This design was run with a modified .lib file in place of the original IHP SG13G2 PDK's. Gate delays, capacitances and power were changed (see the excerpt below), so these are not the results of the original IHP SG13G2. The PDK's .lef, .gds and wire RC files are unchanged.

File: src/rtl/alu_sched_pkg.sv
// Shared types and encodings for the ALU scheduler.
// Latency: n/a (definitions only).
// Backpressure: n/a (definitions only).
package alu_sched_pkg;

  localparam int CNT_W = 4;

  localparam logic [2:0] OP_AND = 3'b000;
  localparam logic [2:0] OP_OR  = 3'b001;
  localparam logic [2:0] OP_ADD = 3'b010;
  localparam logic [2:0] OP_SUB = 3'b110;
  localparam logic [2:0] OP_SLT = 3'b111;

  typedef enum logic [1:0] {
    IDLE = 2'd0,
    EXEC = 2'd1,
    RESP = 2'd2
  } state_t;

  // Captured response payload, held stable while rsp_valid is high.
  typedef struct packed {
    logic [31:0] result;
    logic        cout;
    logic        zero;
    logic        ovf;
    logic        err;
  } rsp_t;

  function automatic logic op_legal(input logic [2:0] op);
    case (op)
      OP_AND, OP_OR, OP_ADD, OP_SUB, OP_SLT: op_legal = 1'b1;
      default:                               op_legal = 1'b0;
    endcase
  endfunction

endpackage

File: src/rtl/rr_arb2.sv
// Two-way round-robin arbiter; owns the last-granted pointer.
// Latency: grant is combinational from req; pointer updates on the accepting edge.
// Backpressure: pointer only advances when accept is high with a grant present.
module rr_arb2 (
  input  logic       clk,
  input  logic       rst_n,
  input  logic [1:0] req,
  input  logic       accept,
  output logic [1:0] gnt,
  output logic       gnt_id
);

  logic last_q, last_d;

  // Grant a lone requester outright; on contention favour the one not granted last.
  always_comb begin
    gnt    = 2'b00;
    last_d = last_q;
    case (req)
      2'b01:   gnt = 2'b01;
      2'b10:   gnt = 2'b10;
      2'b11:   gnt = last_q ? 2'b01 : 2'b10;
      default: gnt = 2'b00;
    endcase
    gnt_id = gnt[1];
    if (accept && (gnt != 2'b00)) begin
      last_d = gnt_id;
    end
  end

  // Pointer resets to 1 so requester 0 wins the first contention.
  always_ff @(posedge clk or negedge rst_n) begin
    if (!rst_n) begin
      last_q <= 1'b1;
    end else begin
      last_q <= last_d;
    end
  end

endmodule

File: src/rtl/alu_sched.sv
// Schedules two requesters onto one shared combinational ALU, one op in flight.
// Latency: accept on edge T -> rsp_valid from edge T+SETTLE (SETTLE legal 1..15).
// Backpressure: response held until rsp_ready; no request accepted outside IDLE.
module alu_sched
  import alu_sched_pkg::*;
#(
  parameter int SETTLE = 4
) (
  input  logic        clk,
  input  logic        rst_n,
  input  logic        req0_valid,
  output logic        req0_ready,
  input  logic [31:0] req0_a,
  input  logic [31:0] req0_b,
  input  logic [2:0]  req0_op,
  input  logic        req1_valid,
  output logic        req1_ready,
  input  logic [31:0] req1_a,
  input  logic [31:0] req1_b,
  input  logic [2:0]  req1_op,
  output logic [31:0] alu_a,
  output logic [31:0] alu_b,
  output logic [2:0]  alu_op,
  input  logic [31:0] alu_result,
  input  logic        alu_cout,
  input  logic        alu_zero,
  input  logic        alu_set,
  input  logic        alu_ovf,
  output logic        rsp_valid,
  input  logic        rsp_ready,
  output logic        rsp_id,
  output logic [31:0] rsp_result,
  output logic        rsp_cout,
  output logic        rsp_zero,
  output logic        rsp_ovf,
  output logic        rsp_err
);

  state_t           state_q, state_d;
  logic [CNT_W-1:0] cnt_q, cnt_d;
  logic [31:0]      alu_a_q, alu_a_d, alu_b_q, alu_b_d;
  logic [2:0]       alu_op_q, alu_op_d;
  logic             id_q, id_d;
  rsp_t             rsp_q, rsp_d;

  logic [1:0]       arb_req, gnt;
  logic             gnt_id, accept;

  // Requests only reach the arbiter in IDLE, so grants are zero while busy.
  assign arb_req = {req1_valid, req0_valid} & {2{state_q == IDLE}};

  rr_arb2 u_arb (
    .clk    (clk),
    .rst_n  (rst_n),
    .req    (arb_req),
    .accept (accept),
    .gnt    (gnt),
    .gnt_id (gnt_id)
  );

  // Readys are forced low while reset is asserted so nothing looks accepted during reset.
  assign req0_ready = gnt[0] & rst_n;
  assign req1_ready = gnt[1] & rst_n;

  // Next-state: accept in IDLE, count down the settle window, capture, then hold for the consumer.
  always_comb begin
    state_d  = state_q;
    cnt_d    = cnt_q;
    alu_a_d  = alu_a_q;
    alu_b_d  = alu_b_q;
    alu_op_d = alu_op_q;
    id_d     = id_q;
    rsp_d    = rsp_q;
    accept   = 1'b0;
    case (state_q)
      IDLE: begin
        if (gnt != 2'b00) begin
          accept   = 1'b1;
          alu_a_d  = gnt_id ? req1_a  : req0_a;
          alu_b_d  = gnt_id ? req1_b  : req0_b;
          alu_op_d = gnt_id ? req1_op : req0_op;
          cnt_d    = CNT_W'(SETTLE - 1);
          id_d     = gnt_id;
          state_d  = EXEC;
        end
      end
      EXEC: begin
        if (cnt_q != '0) begin
          cnt_d = cnt_q - 1'b1;
        end else begin
          state_d = RESP;
          if (!op_legal(alu_op_q)) begin
            rsp_d = '{result: 32'd0, cout: 1'b0, zero: 1'b0, ovf: 1'b0, err: 1'b1};
          end else begin
            rsp_d.result = (alu_op_q == OP_SLT) ? {31'd0, alu_set} : alu_result;
            rsp_d.cout   = alu_cout;
            rsp_d.zero   = alu_zero;
            rsp_d.ovf    = alu_ovf;
            rsp_d.err    = 1'b0;
          end
        end
      end
      RESP: begin
        if (rsp_ready) begin
          state_d = IDLE;
        end
      end
      default: state_d = IDLE;
    endcase
  end

  // State, operand and response registers; reset discards any operation in flight.
  always_ff @(posedge clk or negedge rst_n) begin
    if (!rst_n) begin
      state_q  <= IDLE;
      cnt_q    <= '0;
      alu_a_q  <= '0;
      alu_b_q  <= '0;
      alu_op_q <= '0;
      id_q     <= 1'b0;
      rsp_q    <= '0;
    end else begin
      state_q  <= state_d;
      cnt_q    <= cnt_d;
      alu_a_q  <= alu_a_d;
      alu_b_q  <= alu_b_d;
      alu_op_q <= alu_op_d;
      id_q     <= id_d;
      rsp_q    <= rsp_d;
    end
  end

  assign alu_a      = alu_a_q;
  assign alu_b      = alu_b_q;
  assign alu_op     = alu_op_q;
  assign rsp_valid  = (state_q == RESP);
  assign rsp_id     = id_q;
  assign rsp_result = rsp_q.result;
  assign rsp_cout   = rsp_q.cout;
  assign rsp_zero   = rsp_q.zero;
  assign rsp_ovf    = rsp_q.ovf;
  assign rsp_err    = rsp_q.err;

endmodule

File: config.mk
export PLATFORM = ihp-sg13g2
export DESIGN_NAME = alu_sched
export DESIGN_NICKNAME = d
export VERILOG_FILES = /design/src/rtl/alu_sched_pkg.sv /design/src/rtl/rr_arb2.sv /design/src/rtl/alu_sched.sv
export SDC_FILE = /design/constraint.sdc
export NUM_CORES = 1
export LEC_CHECK = 0
export ABC_AREA = 1
export ABC_CLOCK_PERIOD_IN_PS = 1800
export BUFFER_PORTS_ARGS = -buffer_cell sg13g2_buf_2
export CAP_MARGIN = 5
export CORE_ASPECT_RATIO = 1.2
export CORE_MARGIN = 18
export CORE_UTILIZATION = 48
export DETAILED_ROUTE_END_ITERATION = 16
export HOLD_SLACK_MARGIN = 0.15
export LIB_FILES = /design/modified/sg13g2_stdcell_typ_1p20V_25C.lib
export PLACE_DENSITY_LB_ADDON = 0.15
export SLEW_MARGIN = 20
export SYNTH_ARGS = -nofsm -noshare
export SYNTH_HDL_FRONTEND = slang
export SYNTH_HIERARCHICAL = 1
export SYNTH_SLANG_ARGS = --single-unit
File: constraint.sdc
create_clock -name clk -period 1.8 [get_ports clk]
set_input_delay 0.36 -clock clk [delete_from_list [all_inputs] [get_ports clk]]
set_output_delay 0.36 -clock clk [all_outputs]
set_load 0.02 [all_outputs]
File: ihp-sg13g2_excerpts/config.mk
# From ihp-sg13g2/config.mk (excerpt)
# The design's config.mk overrides what is set with ?=.
export DONT_USE_CELLS += \
sg13g2_lgcp_1 \
sg13g2_sighold \
sg13g2_slgcp_1 \
sg13g2_dfrbp_2
export IO_PLACER_V ?= Metal2
export IO_PLACER_H ?= Metal3
export CORE_MARGIN ?= 17.5
export PLACE_DENSITY ?= 0.65
export MIN_ROUTING_LAYER    ?= Metal2
export MAX_ROUTING_LAYER    ?= Metal5
File: ihp-sg13g2_excerpts/tech.lef
# From ihp-sg13g2/lef/sg13g2_tech.lef (excerpt)
LAYER Metal2
  TYPE ROUTING ;
  DIRECTION VERTICAL ;
  PITCH 0.48 ;
  WIDTH 0.20 ;
END Metal2
LAYER Metal3
  TYPE ROUTING ;
  DIRECTION HORIZONTAL ;
  PITCH 0.42 ;
  WIDTH 0.20 ;
END Metal3
LAYER Metal4
  TYPE ROUTING ;
  DIRECTION VERTICAL ;
  PITCH 0.48 ;
  WIDTH 0.20 ;
END Metal4
LAYER Metal5
  TYPE ROUTING ;
  DIRECTION HORIZONTAL ;
  PITCH 0.42 ;
  WIDTH 0.20 ;
END Metal5
# From ihp-sg13g2/lef/sg13g2_stdcell.lef (excerpt)
SITE CoreSite
  CLASS CORE ;
  SIZE 0.48 BY 3.78 ;
END CoreSite
File: ihp-sg13g2_excerpts/setRC.tcl
# From ihp-sg13g2/setRC.tcl (excerpt)
# kohm/um and pF/um, for estimates until the routed wires are extracted.
set_layer_rc -layer Metal2 -resistance 2.53519E-03 -capacitance 1.69121E-04
set_layer_rc -layer Metal3 -resistance 1.54329E-03 -capacitance 1.82832E-04
set_layer_rc -layer Metal4 -resistance 6.31424E-04 -capacitance 1.66454E-04
set_layer_rc -layer Metal5 -resistance 6.84051E-04 -capacitance 8.57431E-05
set_wire_rc -signal -resistance 2.07259E-03 -capacitance 1.73072E-04
set_wire_rc -clock -resistance 2.48603E-03 -capacitance 1.44812E-04
File: ihp-sg13g2_excerpts/modified/cells.lib
/* modified .lib: these are not the original PDK's values */
/* An excerpt, not the whole library; the values are the modified ones that the flow read. Cells:
   for some kinds of gate, the type with the most total area after synthesis of the first run. Some
   cells of the worst setup path after layout of the first run are included. Some of that path's
   arcs have their delay table, with only the index points near the path's slews and loads. Of an
   arc's conditions, only those that set its delay on the path are kept. Further tables are
   examples, with their first few index points only. Everything else is left out. */
/* /design/modified/sg13g2_stdcell_typ_1p20V_25C.lib (modified) */
library (sg13g2_stdcell_typ_1p20V_25C) {
  delay_model : table_lookup;
  capacitive_load_unit (1,pf);
  leakage_power_unit : "1pW";
  time_unit : "1ns";
  voltage_unit : "1V";
  input_threshold_pct_fall : 50;
  input_threshold_pct_rise : 50;
  nom_voltage : 1.2;
  output_threshold_pct_fall : 50;
  output_threshold_pct_rise : 50;
  slew_lower_threshold_pct_fall : 20;
  slew_lower_threshold_pct_rise : 20;
  slew_upper_threshold_pct_fall : 80;
  slew_upper_threshold_pct_rise : 80;
  power_lut_template (POWER_7x7ds1) {
    variable_1 : input_transition_time;
    variable_2 : total_output_net_capacitance;
  }
  lu_table_template (TIMING_DELAY_7x7ds1) {
    variable_1 : input_net_transition;
    variable_2 : total_output_net_capacitance;
  }
  power_lut_template (passive_POWER_7x1ds1) {
    variable_1 : input_transition_time;
  }
  cell (sg13g2_a21oi_1) {
    area : 9.072;
    cell_leakage_power : 235.823;
    pin (Y) {
      direction : "output";
      function : "!((A1*A2)+B1)";
      internal_power () {
        related_pin : "B1";
        rise_power (POWER_7x7ds1) {
          index_1 ("0.0186, 0.0966, 0.174");
          index_2 ("0.001, 0.0234");
          values ( \
            "0.00224888, 0.00269757", \
            "0.00218927, 0.00244801", \
            "0.00234369, 0.00237125" \
          );
        }
      }
    }
    pin (A1) {
      direction : "input";
      capacitance : 0.002381;
      rise_capacitance : 0.00235888;
      fall_capacitance : 0.00240312;
    }
    pin (A2) {
      direction : "input";
      capacitance : 0.0024091;
      rise_capacitance : 0.0024457;
      fall_capacitance : 0.0023725;
    }
    pin (B1) {
      direction : "input";
      capacitance : 0.00227385;
      rise_capacitance : 0.00232955;
      fall_capacitance : 0.00221815;
    }
  }
  cell (sg13g2_a21oi_2) {
    area : 14.5152;
    pin (Y) {
      direction : "output";
      function : "!((A1*A2)+B1)";
      timing () {
        related_pin : "B1";
        timing_sense : negative_unate;
        timing_type : combinational;
        when : "(A1 * !A2)";
        cell_rise (TIMING_DELAY_7x7ds1) {
          index_1 ("0.0186, 0.0966");
          index_2 ("0.001, 0.0468");
          values ( \
            "0.0353753, 0.155934", \
            "0.0581278, 0.186942" \
          );
        }
      }
    }
    pin (A1) {
      direction : "input";
      capacitance : 0.0045923;
      rise_capacitance : 0.00454891;
      fall_capacitance : 0.00463569;
    }
    pin (A2) {
      direction : "input";
      capacitance : 0.00480342;
      rise_capacitance : 0.00487537;
      fall_capacitance : 0.00473147;
    }
    pin (B1) {
      direction : "input";
      capacitance : 0.00445569;
      rise_capacitance : 0.0045675;
      fall_capacitance : 0.00434386;
    }
  }
  cell (sg13g2_buf_8) {
    area : 23.5872;
    cell_leakage_power : 1260.7;
    pin (X) {
      direction : "output";
      function : "A";
      timing () {
        related_pin : "A";
        timing_sense : positive_unate;
        timing_type : combinational;
        cell_rise (TIMING_DELAY_7x7ds1) {
          index_1 ("0.0186, 0.0966, 0.174");
          index_2 ("0.001, 0.1872");
          values ( \
            "0.0810121, 0.186631", \
            "0.135834, 0.243158", \
            "0.1715, 0.281671" \
          );
        }
      }
    }
    pin (A) {
      direction : "input";
      capacitance : 0.00865144;
      rise_capacitance : 0.00879594;
      fall_capacitance : 0.00850695;
    }
  }
  cell (sg13g2_dfrbpq_1) {
    area : 48.9888;
    cell_leakage_power : 581.988;
    pin (Q) {
      direction : "output";
      function : "IQ";
    }
    pin (CLK) {
      direction : "input";
      capacitance : 0.00293586;
      rise_capacitance : 0.00314751;
      fall_capacitance : 0.00268893;
      internal_power () {
        rise_power (passive_POWER_7x1ds1) {
          index_1 ("0.0186, 0.0966, 0.174");
          values ( \
            "0.0161283, 0.0155643, 0.0156029" \
          );
        }
      }
    }
    pin (D) {
      direction : "input";
      capacitance : 0.0015048;
      rise_capacitance : 0.0014941;
      fall_capacitance : 0.0015155;
    }
    pin (RESET_B) {
      direction : "input";
      capacitance : 0.00539186;
      rise_capacitance : 0.00540239;
      fall_capacitance : 0.00538308;
    }
    ff (IQ,IQN) {
      clear : "RESET_B'";
      clocked_on : "CLK";
      next_state : "D";
    }
  }
  cell (sg13g2_dfrbpq_2) {
    area : 50.8032;
    pin (Q) {
      direction : "output";
      function : "IQ";
      timing () {
        related_pin : "CLK";
        timing_sense : non_unate;
        timing_type : rising_edge;
        cell_fall (TIMING_DELAY_7x7ds1) {
          index_1 ("0.0186, 0.0966, 0.174");
          index_2 ("0.001, 0.0468, 0.078");
          values ( \
            "0.15512, 0.213127, 0.245732", \
            "0.190067, 0.248007, 0.280647", \
            "0.21361, 0.271545, 0.304189" \
          );
        }
      }
    }
    pin (CLK) {
      direction : "input";
      capacitance : 0.0029458;
      rise_capacitance : 0.00315781;
      fall_capacitance : 0.00269845;
    }
    pin (D) {
      direction : "input";
      capacitance : 0.00150868;
      rise_capacitance : 0.00149813;
      fall_capacitance : 0.00151923;
    }
    pin (RESET_B) {
      direction : "input";
      capacitance : 0.00543856;
      rise_capacitance : 0.00544954;
      fall_capacitance : 0.00542942;
    }
    ff (IQ,IQN) {
      clear : "RESET_B'";
      clocked_on : "CLK";
      next_state : "D";
    }
  }
  cell (sg13g2_inv_1) {
    area : 5.4432;
    cell_leakage_power : 73.7137;
    pin (Y) {
      direction : "output";
      function : "!(A)";
    }
    pin (A) {
      direction : "input";
      capacitance : 0.00283878;
      rise_capacitance : 0.00289001;
      fall_capacitance : 0.00278755;
    }
  }
  cell (sg13g2_inv_2) {
    area : 7.2576;
    pin (Y) {
      direction : "output";
      function : "!(A)";
      timing () {
        related_pin : "A";
        timing_sense : negative_unate;
        timing_type : combinational;
        cell_fall (TIMING_DELAY_7x7ds1) {
          index_1 ("0.0186, 0.0966, 0.174");
          index_2 ("0.001, 0.0468, 0.078");
          values ( \
            "0.0174758, 0.0723836, 0.107218", \
            "0.0345603, 0.118421, 0.15659", \
            "0.0433918, 0.152702, 0.197568" \
          );
        }
      }
    }
    pin (A) {
      direction : "input";
      capacitance : 0.00561813;
      rise_capacitance : 0.00571864;
      fall_capacitance : 0.00551762;
    }
  }
  cell (sg13g2_mux2_1) {
    area : 18.144;
    cell_leakage_power : 453.264;
    pin (X) {
      direction : "output";
      function : "(!S*A0)+(S*A1)";
      timing () {
        related_pin : "A0";
        timing_sense : positive_unate;
        timing_type : combinational;
        cell_rise (TIMING_DELAY_7x7ds1) {
          index_1 ("0.0186, 0.0966, 0.174");
          index_2 ("0.001, 0.0234");
          values ( \
            "0.099536, 0.188509", \
            "0.144279, 0.233672", \
            "0.174726, 0.265244" \
          );
        }
      }
    }
    pin (A0) {
      direction : "input";
      capacitance : 0.00233566;
      rise_capacitance : 0.00237133;
      fall_capacitance : 0.00229999;
    }
    pin (A1) {
      direction : "input";
      capacitance : 0.00242307;
      rise_capacitance : 0.0024586;
      fall_capacitance : 0.00238755;
    }
    pin (S) {
      direction : "input";
      capacitance : 0.00424226;
      rise_capacitance : 0.00428114;
      fall_capacitance : 0.00420339;
    }
  }
  cell (sg13g2_nand2_2) {
    area : 10.8864;
    pin (Y) {
      direction : "output";
      function : "!(A*B)";
      timing () {
        related_pin : "A";
        timing_sense : negative_unate;
        timing_type : combinational;
        cell_fall (TIMING_DELAY_7x7ds1) {
          index_1 ("0.0186, 0.0966, 0.174");
          index_2 ("0.001, 0.0468, 0.078");
          values ( \
            "0.0363643, 0.168318, 0.25543", \
            "0.0637501, 0.222549, 0.31072", \
            "0.0792018, 0.269654, 0.363234" \
          );
        }
      }
    }
    pin (A) {
      direction : "input";
      capacitance : 0.0041378;
      rise_capacitance : 0.00420632;
      fall_capacitance : 0.00406928;
    }
    pin (B) {
      direction : "input";
      capacitance : 0.00422772;
      rise_capacitance : 0.00440471;
      fall_capacitance : 0.00405072;
    }
  }
  cell (sg13g2_nand2b_1) {
    area : 9.072;
    cell_leakage_power : 137.621;
    pin (Y) {
      direction : "output";
      function : "!(!A_N*B)";
    }
    pin (A_N) {
      direction : "input";
      capacitance : 0.00165921;
      rise_capacitance : 0.00168135;
      fall_capacitance : 0.00163707;
    }
    pin (B) {
      direction : "input";
      capacitance : 0.00223877;
      rise_capacitance : 0.00232635;
      fall_capacitance : 0.00215121;
    }
  }
  cell (sg13g2_nor2b_1) {
    area : 9.072;
    cell_leakage_power : 148.494;
    pin (Y) {
      direction : "output";
      function : "!(A+!B_N)";
      internal_power () {
        related_pin : "B_N";
        rise_power (POWER_7x7ds1) {
          index_1 ("0.0186, 0.0966");
          index_2 ("0.001, 0.0234, 0.039");
          values ( \
            "0.00619949, 0.00643714, 0.00642018", \
            "0.00605793, 0.00636213, 0.00649524" \
          );
        }
      }
    }
    pin (A) {
      direction : "input";
      capacitance : 0.00286501;
      rise_capacitance : 0.00293743;
      fall_capacitance : 0.00279259;
    }
    pin (B_N) {
      direction : "input";
      capacitance : 0.00222061;
      rise_capacitance : 0.00225021;
      fall_capacitance : 0.00219103;
    }
  }
  cell (sg13g2_nor2b_2) {
    area : 12.7008;
    pin (Y) {
      direction : "output";
      function : "!(A+!B_N)";
      timing () {
        related_pin : "A";
        timing_sense : negative_unate;
        timing_type : combinational;
        cell_rise (TIMING_DELAY_7x7ds1) {
          index_1 ("0.0186, 0.0966");
          index_2 ("0.001, 0.0468");
          values ( \
            "0.0387096, 0.210317", \
            "0.0646447, 0.254826" \
          );
        }
      }
    }
    pin (A) {
      direction : "input";
      capacitance : 0.00555822;
      rise_capacitance : 0.00571142;
      fall_capacitance : 0.00540502;
    }
    pin (B_N) {
      direction : "input";
      capacitance : 0.00262686;
      rise_capacitance : 0.00267052;
      fall_capacitance : 0.0025832;
    }
  }
  cell (sg13g2_o21ai_1) {
    area : 9.072;
    cell_leakage_power : 178.562;
    pin (Y) {
      direction : "output";
      function : "!((A1+A2)*B1)";
      timing () {
        related_pin : "A1";
        timing_sense : negative_unate;
        timing_type : combinational;
        cell_rise (TIMING_DELAY_7x7ds1) {
          index_1 ("0.0186, 0.0966");
          index_2 ("0.001, 0.0234, 0.039");
          values ( \
            "0.0634994, 0.212446, 0.314435", \
            "0.0905809, 0.24323, 0.345488" \
          );
        }
      }
    }
    pin (A1) {
      direction : "input";
      capacitance : 0.00364127;
      rise_capacitance : 0.00374131;
      fall_capacitance : 0.00354123;
    }
    pin (A2) {
      direction : "input";
      capacitance : 0.00360785;
      rise_capacitance : 0.00380974;
      fall_capacitance : 0.00340595;
    }
    pin (B1) {
      direction : "input";
      capacitance : 0.0034664;
      rise_capacitance : 0.00356359;
      fall_capacitance : 0.00336921;
    }
  }
  cell (sg13g2_or3_2) {
    area : 14.5152;
    cell_leakage_power : 199.35;
    pin (X) {
      direction : "output";
      function : "(A+B+C)";
      timing () {
        related_pin : "A";
        timing_sense : positive_unate;
        timing_type : combinational;
        cell_rise (TIMING_DELAY_7x7ds1) {
          index_1 ("0.0186, 0.0966");
          index_2 ("0.001, 0.0468, 0.078");
          values ( \
            "0.0565962, 0.112576, 0.14596", \
            "0.0898662, 0.146383, 0.179671" \
          );
        }
      }
    }
    pin (A) {
      direction : "input";
      capacitance : 0.00284426;
      rise_capacitance : 0.00285338;
      fall_capacitance : 0.00283513;
    }
    pin (B) {
      direction : "input";
      capacitance : 0.00277369;
      rise_capacitance : 0.00281196;
      fall_capacitance : 0.00273543;
    }
    pin (C) {
      direction : "input";
      capacitance : 0.00263638;
      rise_capacitance : 0.0027445;
      fall_capacitance : 0.00252826;
    }
  }
}
Results with the modified .lib:
* The excerpt's cells in the synthesized netlist of the first run *
instances and area
  cell type         number  area (µm²)
  dfrbpq_1          111     5437.8
  a21oi_1           148     1342.7
  nor2b_1           70      635.0
  buf_8             19      448.2
  o21ai_1           38      344.7
  nand2b_1          35      317.5
  inv_1             21      114.3
  nand2_2           2       21.8
  mux2_1            1       18.1
  inv_2             2       14.5
  or3_2             1       14.5
  other types (11)  145     1193.8
  all cells         593     9903.0

* Cell delays on the worst setup path of the routed design of the first run *
With extracted wires. A load is pins plus wire; the timer also models wire resistance, so a delay can differ from the table's value at that load.

start of the path
  path type = reg2out
  launch clock arrival = 0.4605 ns

arc by arc
  cell type  arc       transitions   input wire delay (ns)  slew at the input (ns)  load (pF)  cell delay (ns)
  dfrbpq_2   CLK -> Q  rise -> fall  0.0000                 0.0484                  0.0133     0.1840
  nor2_2     A -> Y    fall -> rise  0.0000                 0.0312                  0.0172     0.1163
  inv_2      A -> Y    rise -> fall  0.0004                 0.1104                  0.0143     0.0617
  nor2b_2    A -> Y    fall -> rise  0.0002                 0.0428                  0.0139     0.0969
  inv_2      A -> Y    rise -> fall  0.0001                 0.0953                  0.0099     0.0504
  a21oi_2    B1 -> Y   fall -> rise  0.0001                 0.0334                  0.0152     0.0776
  buf_8      A -> X    rise -> rise  0.0001                 0.0765                  0.0128     0.1285
  nand2_2    A -> Y    rise -> fall  0.0002                 0.0329                  0.0063     0.0571
  inv_2      A -> Y    fall -> rise  0.0000                 0.0614                  0.0104     0.0435
  buf_8      A -> X    rise -> rise  0.0001                 0.0352                  0.0263     0.1068

at the end point
  arrival time = 1.3852 ns
  data required time = 1.4400 ns
  slack = 0.0548 ns

Results with the modified .lib:
==> results of run 1 <==
-- cells by family after synthesis --
group | Yosys count | synth area share [%]
AND/OR/NAND/NOR | 228 | 19.0
AO/OA/AOI/OAI | 187 | 17.1
flip-flops | 111 | 54.9
buffers and inverters | 66 | 8.76
multiplexers | 1 | 0.183
-- power groups by stage --
| stage | sequential (mW) | clock [mW] | combinational (mW) |
|---|---|---|---|
| 2_1_floorplan | 8.16 | 0 | 2.17 |
| 3_3_place_gp | 7.61 | 0 | 4.10 |
| 3_5_place_dp | 7.62 | 0 | 4.24 |
| 4_1_cts | 7.57 | 2.25 | 4.44 |
| 5_1_grt | 7.65 | 2.35 | 4.98 |
| 6_report | 7.57 | 2.22 | 4.55 |
-- worst reg2reg max path, stage by stage (launching register included) --
cell and delay, ps:
dfrbpq_2 180, nor2_2 120, inv_2 60, nor2b_2 100, inv_2 50, a21oi_2 80, buf_8 130, buf_4 200
buf_8 170, buf_1 200, nor2b_1 90, a21oi_1 90, a21oi_1 60
-- per-stage QoR --
step           util, %  area (um^2)  TNS [ps]  power, mW  hold WS (ps)
2_1_floorplan        -         9900         0       10.3           256
3_3_place_gp      62.2        12600         0       11.7           265
3_5_place_dp      62.2        12600     -2240       11.9           272
4_1_cts           74.1        15000         0       14.3           150
5_1_grt           74.9        15200      -138       15.0           153
6_report          74.9        15200         0       14.3           155
-- cells in the final DEF, fill, tap and decap left out, types with 6 or more instances in the layout --
cell type / Yosys / layout
buf_2: 10 / 289
a21oi_1: 148 / 147
dfrbpq_1: 111 / 109
dlygate4sd3_1: 0 / 101
buf_1: 9 / 77
nor2_1: 71 / 71
nor2b_1: 70 / 68
nand2_1: 42 / 41
o21ai_1: 38 / 38
nand2b_1: 35 / 35
inv_1: 21 / 18
buf_16: 2 / 16
buf_8: 19 / 15
inv_2: 2 / 6
-- final timing paths --
check | start | to
setup / recovery | state_q[0] | req1_ready
hold / removal | req1_a[15] | alu_a[15]
setup reg to reg | state_q[0] | alu_b[27]
hold reg to reg | rsp_err | rsp_err
max in group asynchronous | rst_n | alu_a[13]
min in group asynchronous | rst_n | alu_b[14]
-- metal layers --
metal	vias up	wire length, um	global-route usage [%]
Metal5	-	4	0
Metal1	2963	-	-
Metal4	4	1640	1.23
Metal2	2726	15200	31.2
Metal3	210	11600	16.5
-- state kept, by name (all words and copies together) (netlist names) --
name / cells
alu_a: 32
alu_b: 32
rsp_result: 32
cnt_q: 4
alu_op: 3
state_q: 2
rsp_cout: 1
rsp_err: 1
rsp_id: 1
rsp_ovf: 1
rsp_zero: 1
u_arb/last_q: 1
-- final cells by class --
class	count	share of cell area, %
sequential	111	35.9
timing repair buffer	484	34.3
multi-input combinational	416	23.9
clock buffer	17	4.95
inverter	23	0.898
clock inverter	1	0.0359
-- repair_timing --
action / 4_1_cts / 5_1_grt
hold buffers: 97 / 4
setup buffers: 1 / 2
setup endpoints to repair: 15 / 50
gates resized for setup: 10 / 17
endpoints found under the hold margin: 97 / 4
pin swaps: 1 / 1
==> results.json, run 1 <==
{
  "core_mm2": 0.0202,
  "drt_iter0_markers": 312,
  "die_x_um": 167,
  "violations": "fanout limit",
  "avgViaCountPerCell": 5.61,
  "postRouteAntennaNets": 0,
  "p_per_area_mw_per_mm2": 947,
  "fmax_mhz": 573,
  "p_leak_nw": 868,
  "worstRegToRegCells": 12,
  "yosysTopAreaCellShare_pct": 54.9,
  "firstDrtPassIters": 5,
  "drv_fanout": 1,
  "syn_avg_cell_area_um2": 16.7,
  "seq_power_share_pct": 52.8,
  "cts.sink_count": 111,
  "wl_per_cell_um": 27.0,
  "finalMaxSlewViolations": 0,
  "crit_top_cell": "inv_2",
  "cp-end-kind": "primary output",
  "cp_max_fo": 3,
  "yosysUniqueCellTypes": 22,
  "final_cells": 1052,
  "synthToLayoutAreaGrowth_pct": 53.0,
  "period_share_pct": 97.0,
  "grt_usage_pct": 11.7,
  "die_area_mm2": 0.0323,
  "io_buffer_count": 281,
  "die_h_um": 193,
  "hold_violations": 0,
  "taps": 0,
  "drive_above_1_share_pct": 32.4,
  "numCtsBuffers": 17,
  "synth_seq_cells": 111,
  "wl_um": 28400,
  "ys_seq_area_share_pct": 54.9,
  "setup_viol": 0,
  "clkPwrFrac_pct": 15.5,
  "yosysWarnings": 4,
  "fillers": 794,
  "dpl.hpwl_um": 21000,
  "post-route-min-period_ps": 1750,
  "multi_input_area_mm2": 0.00361,
  "critPathSlowestCell": "dfrbpq_2",
  "gp_congestion": 0.635,
  "cap_violations": 0,
  "hold-path-cell-count": 3,
  "grt_pass1_vias": 5867,
  "clockBufferDepth": 2,
  "cts_tree": "done",
  "crit_buf_inv": 5,
  "n_antenna_cell": 0,
  "grt_pass1_wl_um": 41800,
  "path_delay_family": "buffers and inverters",
  "synth_ff_type": "dfrbpq_1",
  "critPathKind": "reg2out",
  "synthesis.nets": 768,
  "synth_cells": 593,
  "path_depth": 9,
  "cp.arrival_ps": 1390,
  "cts-root-buf": "buf_8",
  "yosys.area.top_type": "dfrbpq_1",
  "start_util_pct": 48.9,
  "pwr-share-comb_pct": 31.7,
  "p_int_mw": 10.9,
  "peakVddDrop_mv": 22.3,
  "cp.required_ps": 1440,
  "regArea_mm2": 0.00544,
  "drc": 0,
  "outcome": "complete, but fails checks",
  "ys_top_cells_by_count": "a21oi_1, dfrbpq_1, nor2_1",
  "grt_setup_unrepaired": "yes",
  "p_switching_mw": 3.48,
  "io_pins": 282,
  "layout_setup_ws_ps": 54.8,
  "antenna_found_initial": 0,
  "cpPeakStageDelay_ps": 180,
  "routed-via-count": 5903,
  "min_path_type": "in2reg",
  "clk_pin_slew_worst_paths_ps": 50,
  "worst_pin_slew_ps": 356,
  "synth.most_common_cell": "a21oi_1",
  "netSwitchingFraction_pct": 24.3,
  "grt_start_max_net_pins": 17,
  "place_worst_setup_slack_ps": -205,
  "slew_headroom_pct": 85.8,
  "syn_area_mm2": 0.00990,
  "crit_chain": "nor2_2, inv_2, nor2b_2, inv_2, a21oi_2, buf_8, nand2_2, inv_2, buf_8",
  "dp.cells": 930,
  "clock_skew_ps": 9.68,
  "critPathLaunchType": "register",
  "rrSetupSlack_ps": 150,
  "rows": 41,
  "htreeDepth": 4,
  "grt.overflow.total": 0,
  "nNetsFinal": 1228,
  "clock_latency_ps": 470,
  "synth_area_leaders": "dfrbpq_1, a21oi_1, nor2b_1, nor2_1, buf_8"
}
No activity file was read; power rests on OpenSTA's default activity.
==> run 2: changes to the inputs <==
--- a/config.mk
+++ b/config.mk
@@ -15,7 +15,7 @@
 export DETAILED_ROUTE_END_ITERATION = 16
 export HOLD_SLACK_MARGIN = 0.15
 export LIB_FILES = /design/modified/sg13g2_stdcell_typ_1p20V_25C.lib
-export PLACE_DENSITY_LB_ADDON = 0.15
+export PLACE_DENSITY_LB_ADDON = 0.08
 export SLEW_MARGIN = 20
 export SYNTH_ARGS = -nofsm -noshare
 export SYNTH_HDL_FRONTEND = slang
Results with the modified .lib:
==> results.json, run 2 (synthesis gave the netlist of run 1 again) <==
{
  "clockBufferDepth": 2,
  "path_delay_family": "buffers and inverters",
  "cpPeakStageDelay_ps": 190,
  "cp.arrival_ps": 1300,
  "die_x_um": 167,
  "cap_violations": 0,
  "hold_violations": 0,
  "hold-path-cell-count": 3,
  "start_util_pct": 48.9,
  "numCtsBuffers": 17,
  "die_area_mm2": 0.0323,
  "cts-root-buf": "buf_8",
  "taps": 0,
  "r2r_start": "state_q[0]",
  "worstRegToRegCells": 13,
  "period_share_pct": 92.4,
  "fillers": 811,
  "antenna_found_initial": 0,
  "wl_per_cell_um": 26.3,
  "cp.required_ps": 1440,
  "rows": 41,
  "outcome": "complete, but fails checks",
  "nNetsFinal": 1215,
  "post-route-min-period_ps": 1660,
  "hold_end": "alu_a[20]",
  "p_per_area_mw_per_mm2": 953,
  "clk_pin_slew_worst_paths_ps": 50,
  "avgViaCountPerCell": 5.45,
  "wl_um": 27400,
  "reg2reg_to": "alu_a[25]",
  "final_util_pct": 74.0,
  "die_h_um": 193,
  "crit_buf_inv": 4,
  "multi_input_area_mm2": 0.00361,
  "grt.overflow.total": 0,
  "drive_above_1_share_pct": 33.0,
  "cp_max_fo": 3,
  "critPathKind": "reg2out",
  "clock_skew_ps": 4.15,
  "critPathLaunchType": "register",
  "worst_pin_slew_ps": 355,
  "p_leak_nw": 882,
  "crit_chain": "nor2_2, inv_2, nor2b_2, inv_1, a21oi_1, nand2_1, inv_1, buf_2",
  "clock_latency_ps": 450,
  "drc": 0,
  "rrSetupSlack_ps": 180,
  "firstDrtPassIters": 4,
  "dpl.hpwl_um": 20800,
  "regArea_mm2": 0.00544,
  "min_path_type": "in2reg",
  "routed-via-count": 5666,
  "critPathSlowestCell": "dfrbpq_2",
  "finalMaxSlewViolations": 0,
  "grt_pass1_vias": 5726,
  "layout_commonest_cell": "buf_2",
  "drt_iter0_markers": 272,
  "drv_fanout": 1,
  "htreeDepth": 4,
  "n_antenna_cell": 0,
  "cts_tree": "done",
  "peakVddDrop_mv": 13.1,
  "grt_pass1_wl_um": 40600,
  "cp-end-kind": "primary output",
  "cts.sink_count": 111,
  "dp.cells": 926,
  "violations": "fanout limit",
  "core_mm2": 0.0202,
  "fmax_mhz": 601,
  "io_buffer_count": 281,
  "grt_start_max_net_pins": 17,
  "crit_top_cell": "inv_1",
  "postRouteAntennaNets": 0,
  "final_cells": 1039,
  "mostFrequentLayoutCells": "buf_2, a21oi_1, dfrbpq_1, dlygate4sd3_1, nor2_1",
  "grt_usage_pct": 11.3,
  "io_pins": 282,
  "synthToLayoutAreaGrowth_pct": 51.1,
  "setup_viol": 0,
  "hold_path_startpoint": "req1_a[20]",
  "gp_congestion": 0.638,
  "slew_headroom_pct": 85.8
}
[run 2: cell types whose count changed in the layout (fill, tap and decap cells not counted), sizes merged]
cell,change
buf,-4
dlygate4sd3,-9
[run 2: how the worst max path moves through the flow]
stage	start	to	slack, ps	depth (start not counted)
3_5_place_dp	req1_valid	alu_b[17]	50	10
6_report	state_q[0]	req0_ready	140	8
2_1_floorplan	req1_valid	u_arb/last_q	260	11
5_1_grt	state_q[0]	req0_ready	-20	8
4_1_cts	state_q[1]	req1_ready	20	9
3_3_place_gp	req1_valid	req1_ready	100	8
[run 2: tightest hold or removal path: stages]
cell,delay (ps)
buf_2,80
a21oi_1,80
a21oi_1,50
[run 2: metal layers]
metal	up-vias	global-route usage, %	routed length [um]
Metal1	2928	-	-
Metal2	2603	29.5	14700
Metal3	135	17.0	11700
Metal4	0	0.493	938
Metal5	-	0	0
[run 2: where the power goes]
part | switching [mW] | internal, mW
clock | 0.677 | 1.53
sequential | 0.395 | 7.18
combinational | 2.36 | 2.13
[run 2: per-stage QoR]
stage	worst slack [ps]	power [mW]	instance area [um^2]	hold slack (ps)	TNS [ps]
finish	136	14.3	15000	156	0
global route	-18.7	14.9	15000	157	-34.3
CTS	15.5	14.3	15000	152	0
detailed placement	54.3	11.9	12700	258	0
global placement	105	11.8	12700	259	0
floorplan	262	10.3	9900	256	0
[run 2: layout make-up]
cell class / count / area share [%]
flip-flops and latches: 111 / 36.4
repair buffers: 471 / 33.6
multi-input cells: 416 / 24.1
clock buffers: 17 / 5.01
inverters: 23 / 0.873
clock inverters: 1 / 0.0364
[run 2: timing repair]
action,in CTS,in global routing
endpoints found under the setup margin,1,37
setup buffers,3,1
resized for setup,5,4
hold buffers,92,0
hold endpoints to repair,92,0
pin swaps,1,1
cloned,0,0
==> run 3: changes to the inputs <==
--- a/config.mk
+++ b/config.mk
@@ -7,12 +7,12 @@
 export LEC_CHECK = 0
 export ABC_AREA = 1
 export ABC_CLOCK_PERIOD_IN_PS = 1800
-export BUFFER_PORTS_ARGS = -buffer_cell sg13g2_buf_2
 export CAP_MARGIN = 5
 export CORE_ASPECT_RATIO = 1.2
 export CORE_MARGIN = 18
-export CORE_UTILIZATION = 48
+export CORE_UTILIZATION = 62
 export DETAILED_ROUTE_END_ITERATION = 16
+export DONT_BUFFER_PORTS = 1
 export HOLD_SLACK_MARGIN = 0.15
 export LIB_FILES = /design/modified/sg13g2_stdcell_typ_1p20V_25C.lib
 export PLACE_DENSITY_LB_ADDON = 0.08
Results with the modified .lib:
==> results.json, run 3 (synthesis gave the netlist of run 1 again) <==
{
  "cp-end-kind": "register",
  "cp.arrival_ps": 2290,
  "numCtsBuffers": 17,
  "clockBufferDepth": 2,
  "slew_headroom_pct": 87.0,
  "finalMaxSlewViolations": 0,
  "rows": 36,
  "start_util_pct": 63.4,
  "gp_congestion": 0.615,
  "antenna_found_initial": 0,
  "drc": 0,
  "fin_hold_ws_ps": -75.5,
  "critPathLaunchType": "register",
  "fin_area_mm2": 0.0131,
  "die_h_um": 174,
  "dpl.hpwl_um": 17100,
  "firstDrtPassIters": 5,
  "drv_fanout": 1,
  "io_buffer_count": 0,
  "routed-via-count": 5632,
  "fillers": 467,
  "critPathSlowestCell": "dfrbpq_2",
  "postRouteAntennaNets": 0,
  "die_area_mm2": 0.0264,
  "crit_end": "u_arb/last_q",
  "grt_start_max_net_pins": 114,
  "crit_top_cell": "buf_1",
  "cpPeakStageDelay_ps": 190,
  "drt-metal2-wl_um": 15300,
  "layout_commonest_cell": "dlygate4sd3_1",
  "clock_skew_ps": 5.88,
  "synthToLayoutAreaGrowth_pct": 32.3,
  "routed.top_layer": "Metal4",
  "io_pins": 282,
  "reg2reg_to": "u_arb/last_q",
  "worstRegToRegCells": 16,
  "wl_metal4_um": 2520,
  "p_leak_nw": 514,
  "r2r_start": "state_q[0]",
  "min_path_type": "in2async",
  "clock_latency_ps": 520,
  "layout_setup_ws_ps": -71.8,
  "cap_violations": 0,
  "htreeDepth": 4,
  "cts-root-buf": "buf_4",
  "core_mm2": 0.0156,
  "grt_pass1_wl_um": 36800,
  "hold_violations": 90,
  "placed_area_mm2": 0.00969,
  "die_x_um": 151,
  "cp.required_ps": 2220,
  "crit_start": "state_q[0]",
  "route.metal3.wl_um": 11200,
  "power_mw": 12.7,
  "cp_max_fo": 3,
  "mostFrequentLayoutCells": "dlygate4sd3_1, a21oi_1, dfrbpq_1, nor2_1, nor2b_1",
  "p_per_area_mw_per_mm2": 969,
  "fmax_mhz": 534,
  "peakVddDrop_mv": 15.5,
  "wl_um": 29000,
  "worst_pin_slew_ps": 326,
  "grt_setup_unrepaired": "yes",
  "drt_iter0_markers": 522,
  "nNetsFinal": 1000,
  "avgViaCountPerCell": 6.83,
  "grt.overflow.total": 0,
  "crit_chain": "nor2_2, inv_2, nor2b_2, buf_1, buf_1, buf_1, buf_1, buf_1, buf_1, buf_1, buf_1, buf_1, buf_1, a21oi_1, inv_1, nand2_2",
  "period_share_pct": 104,
  "drive_above_1_share_pct": 6.43,
  "outcome": "complete, but fails checks",
  "grt_usage_pct": 12.6,
  "critPathKind": "reg2reg",
  "taps": 0,
  "post-route-min-period_ps": 1870,
  "violations": "hold timing, fanout limit, setup timing",
  "clk_pin_slew_worst_paths_ps": 60,
  "wl_per_cell_um": 35.2,
  "cts_tree": "done",
  "cts.sink_count": 111,
  "n_antenna_cell": 0,
  "grt_pass1_vias": 4735,
  "setup_viol": 4,
  "rrSetupSlack_ps": -70
}
[run 3: cell count changes in the layout (fill, tap and decap cells not counted), moves of 2 or more]
cell           change
buf_4              +2
buf_2            -284
inv_2              +2
dlygate4sd3_1     +80
buf_8              +4
inv_1              -3
buf_16            -16
nand2_2            +2
nand2_1            -2
[run 3: critical path: cells and delay by family, from the launching register on]
family,cells,cell delay (ps)
buffers and inverters,12,1250
AOI/OAI and AO/OA,1,50
and+or+nand+nor,3,270
DFF,1,190
[run 3: repair_timing]
item / in CTS / in global routing
pin swaps: 1 / 1
setup endpoints to repair: 1 / 49
hold buffers: 129 / 43
hold endpoints to repair: 215 / 154
setup buffers: 3 / 13
gates resized for setup: 4 / 21
[run 3: worst min-delay path by stage]
stage	depth (start not counted)	from	endpoint	slack, ps
finish	0	rst_n	alu_b[19]	-80
global route	0	rst_n	alu_b[19]	-120
CTS	0	rst_n	alu_b[23]	-70
detailed placement	2	cnt_q[2]	cnt_q[2]	290
global placement	2	cnt_q[3]	cnt_q[3]	280
floorplan	2	cnt_q[3]	cnt_q[3]	260
[run 3: routing by layer]
metal   track usage, %  up-vias
Metal4           0.761        0
Metal5               0        -
Metal1               -     2504
Metal3            18.0      387
Metal2            33.7     2741
[run 3: power by group]
part | internal, mW | total (mW) | switching [mW]
Clock | 0.777 | 1.35 | 0.578
Combinational | 1.42 | 2.93 | 1.51
Sequential | 7.18 | 8.41 | 1.23
[run 3: per-stage QoR]
step	instances	util (%)	setup slack [ps]	setup TNS, ps
2_1_floorplan	593	-	262	0
3_3_place_gp	615	61.9	197	0
3_5_place_dp	618	62.1	29.9	0
4_1_cts	768	78.3	9.85	0
5_1_grt	824	83.9	-279	-893
6_report	824	83.9	-71.8	-141
[run 3: layout make-up]
type,count,area (um^2),area share [%]
Inverter,23,140,1.07
Timing Repair Buffer,256,3510,26.8
Clock inverter,1,5.44,0.0416
Multi-Input combinational cell,416,3610,27.6
Clock buffer,17,392,2.99
Sequential cell,111,5440,41.5
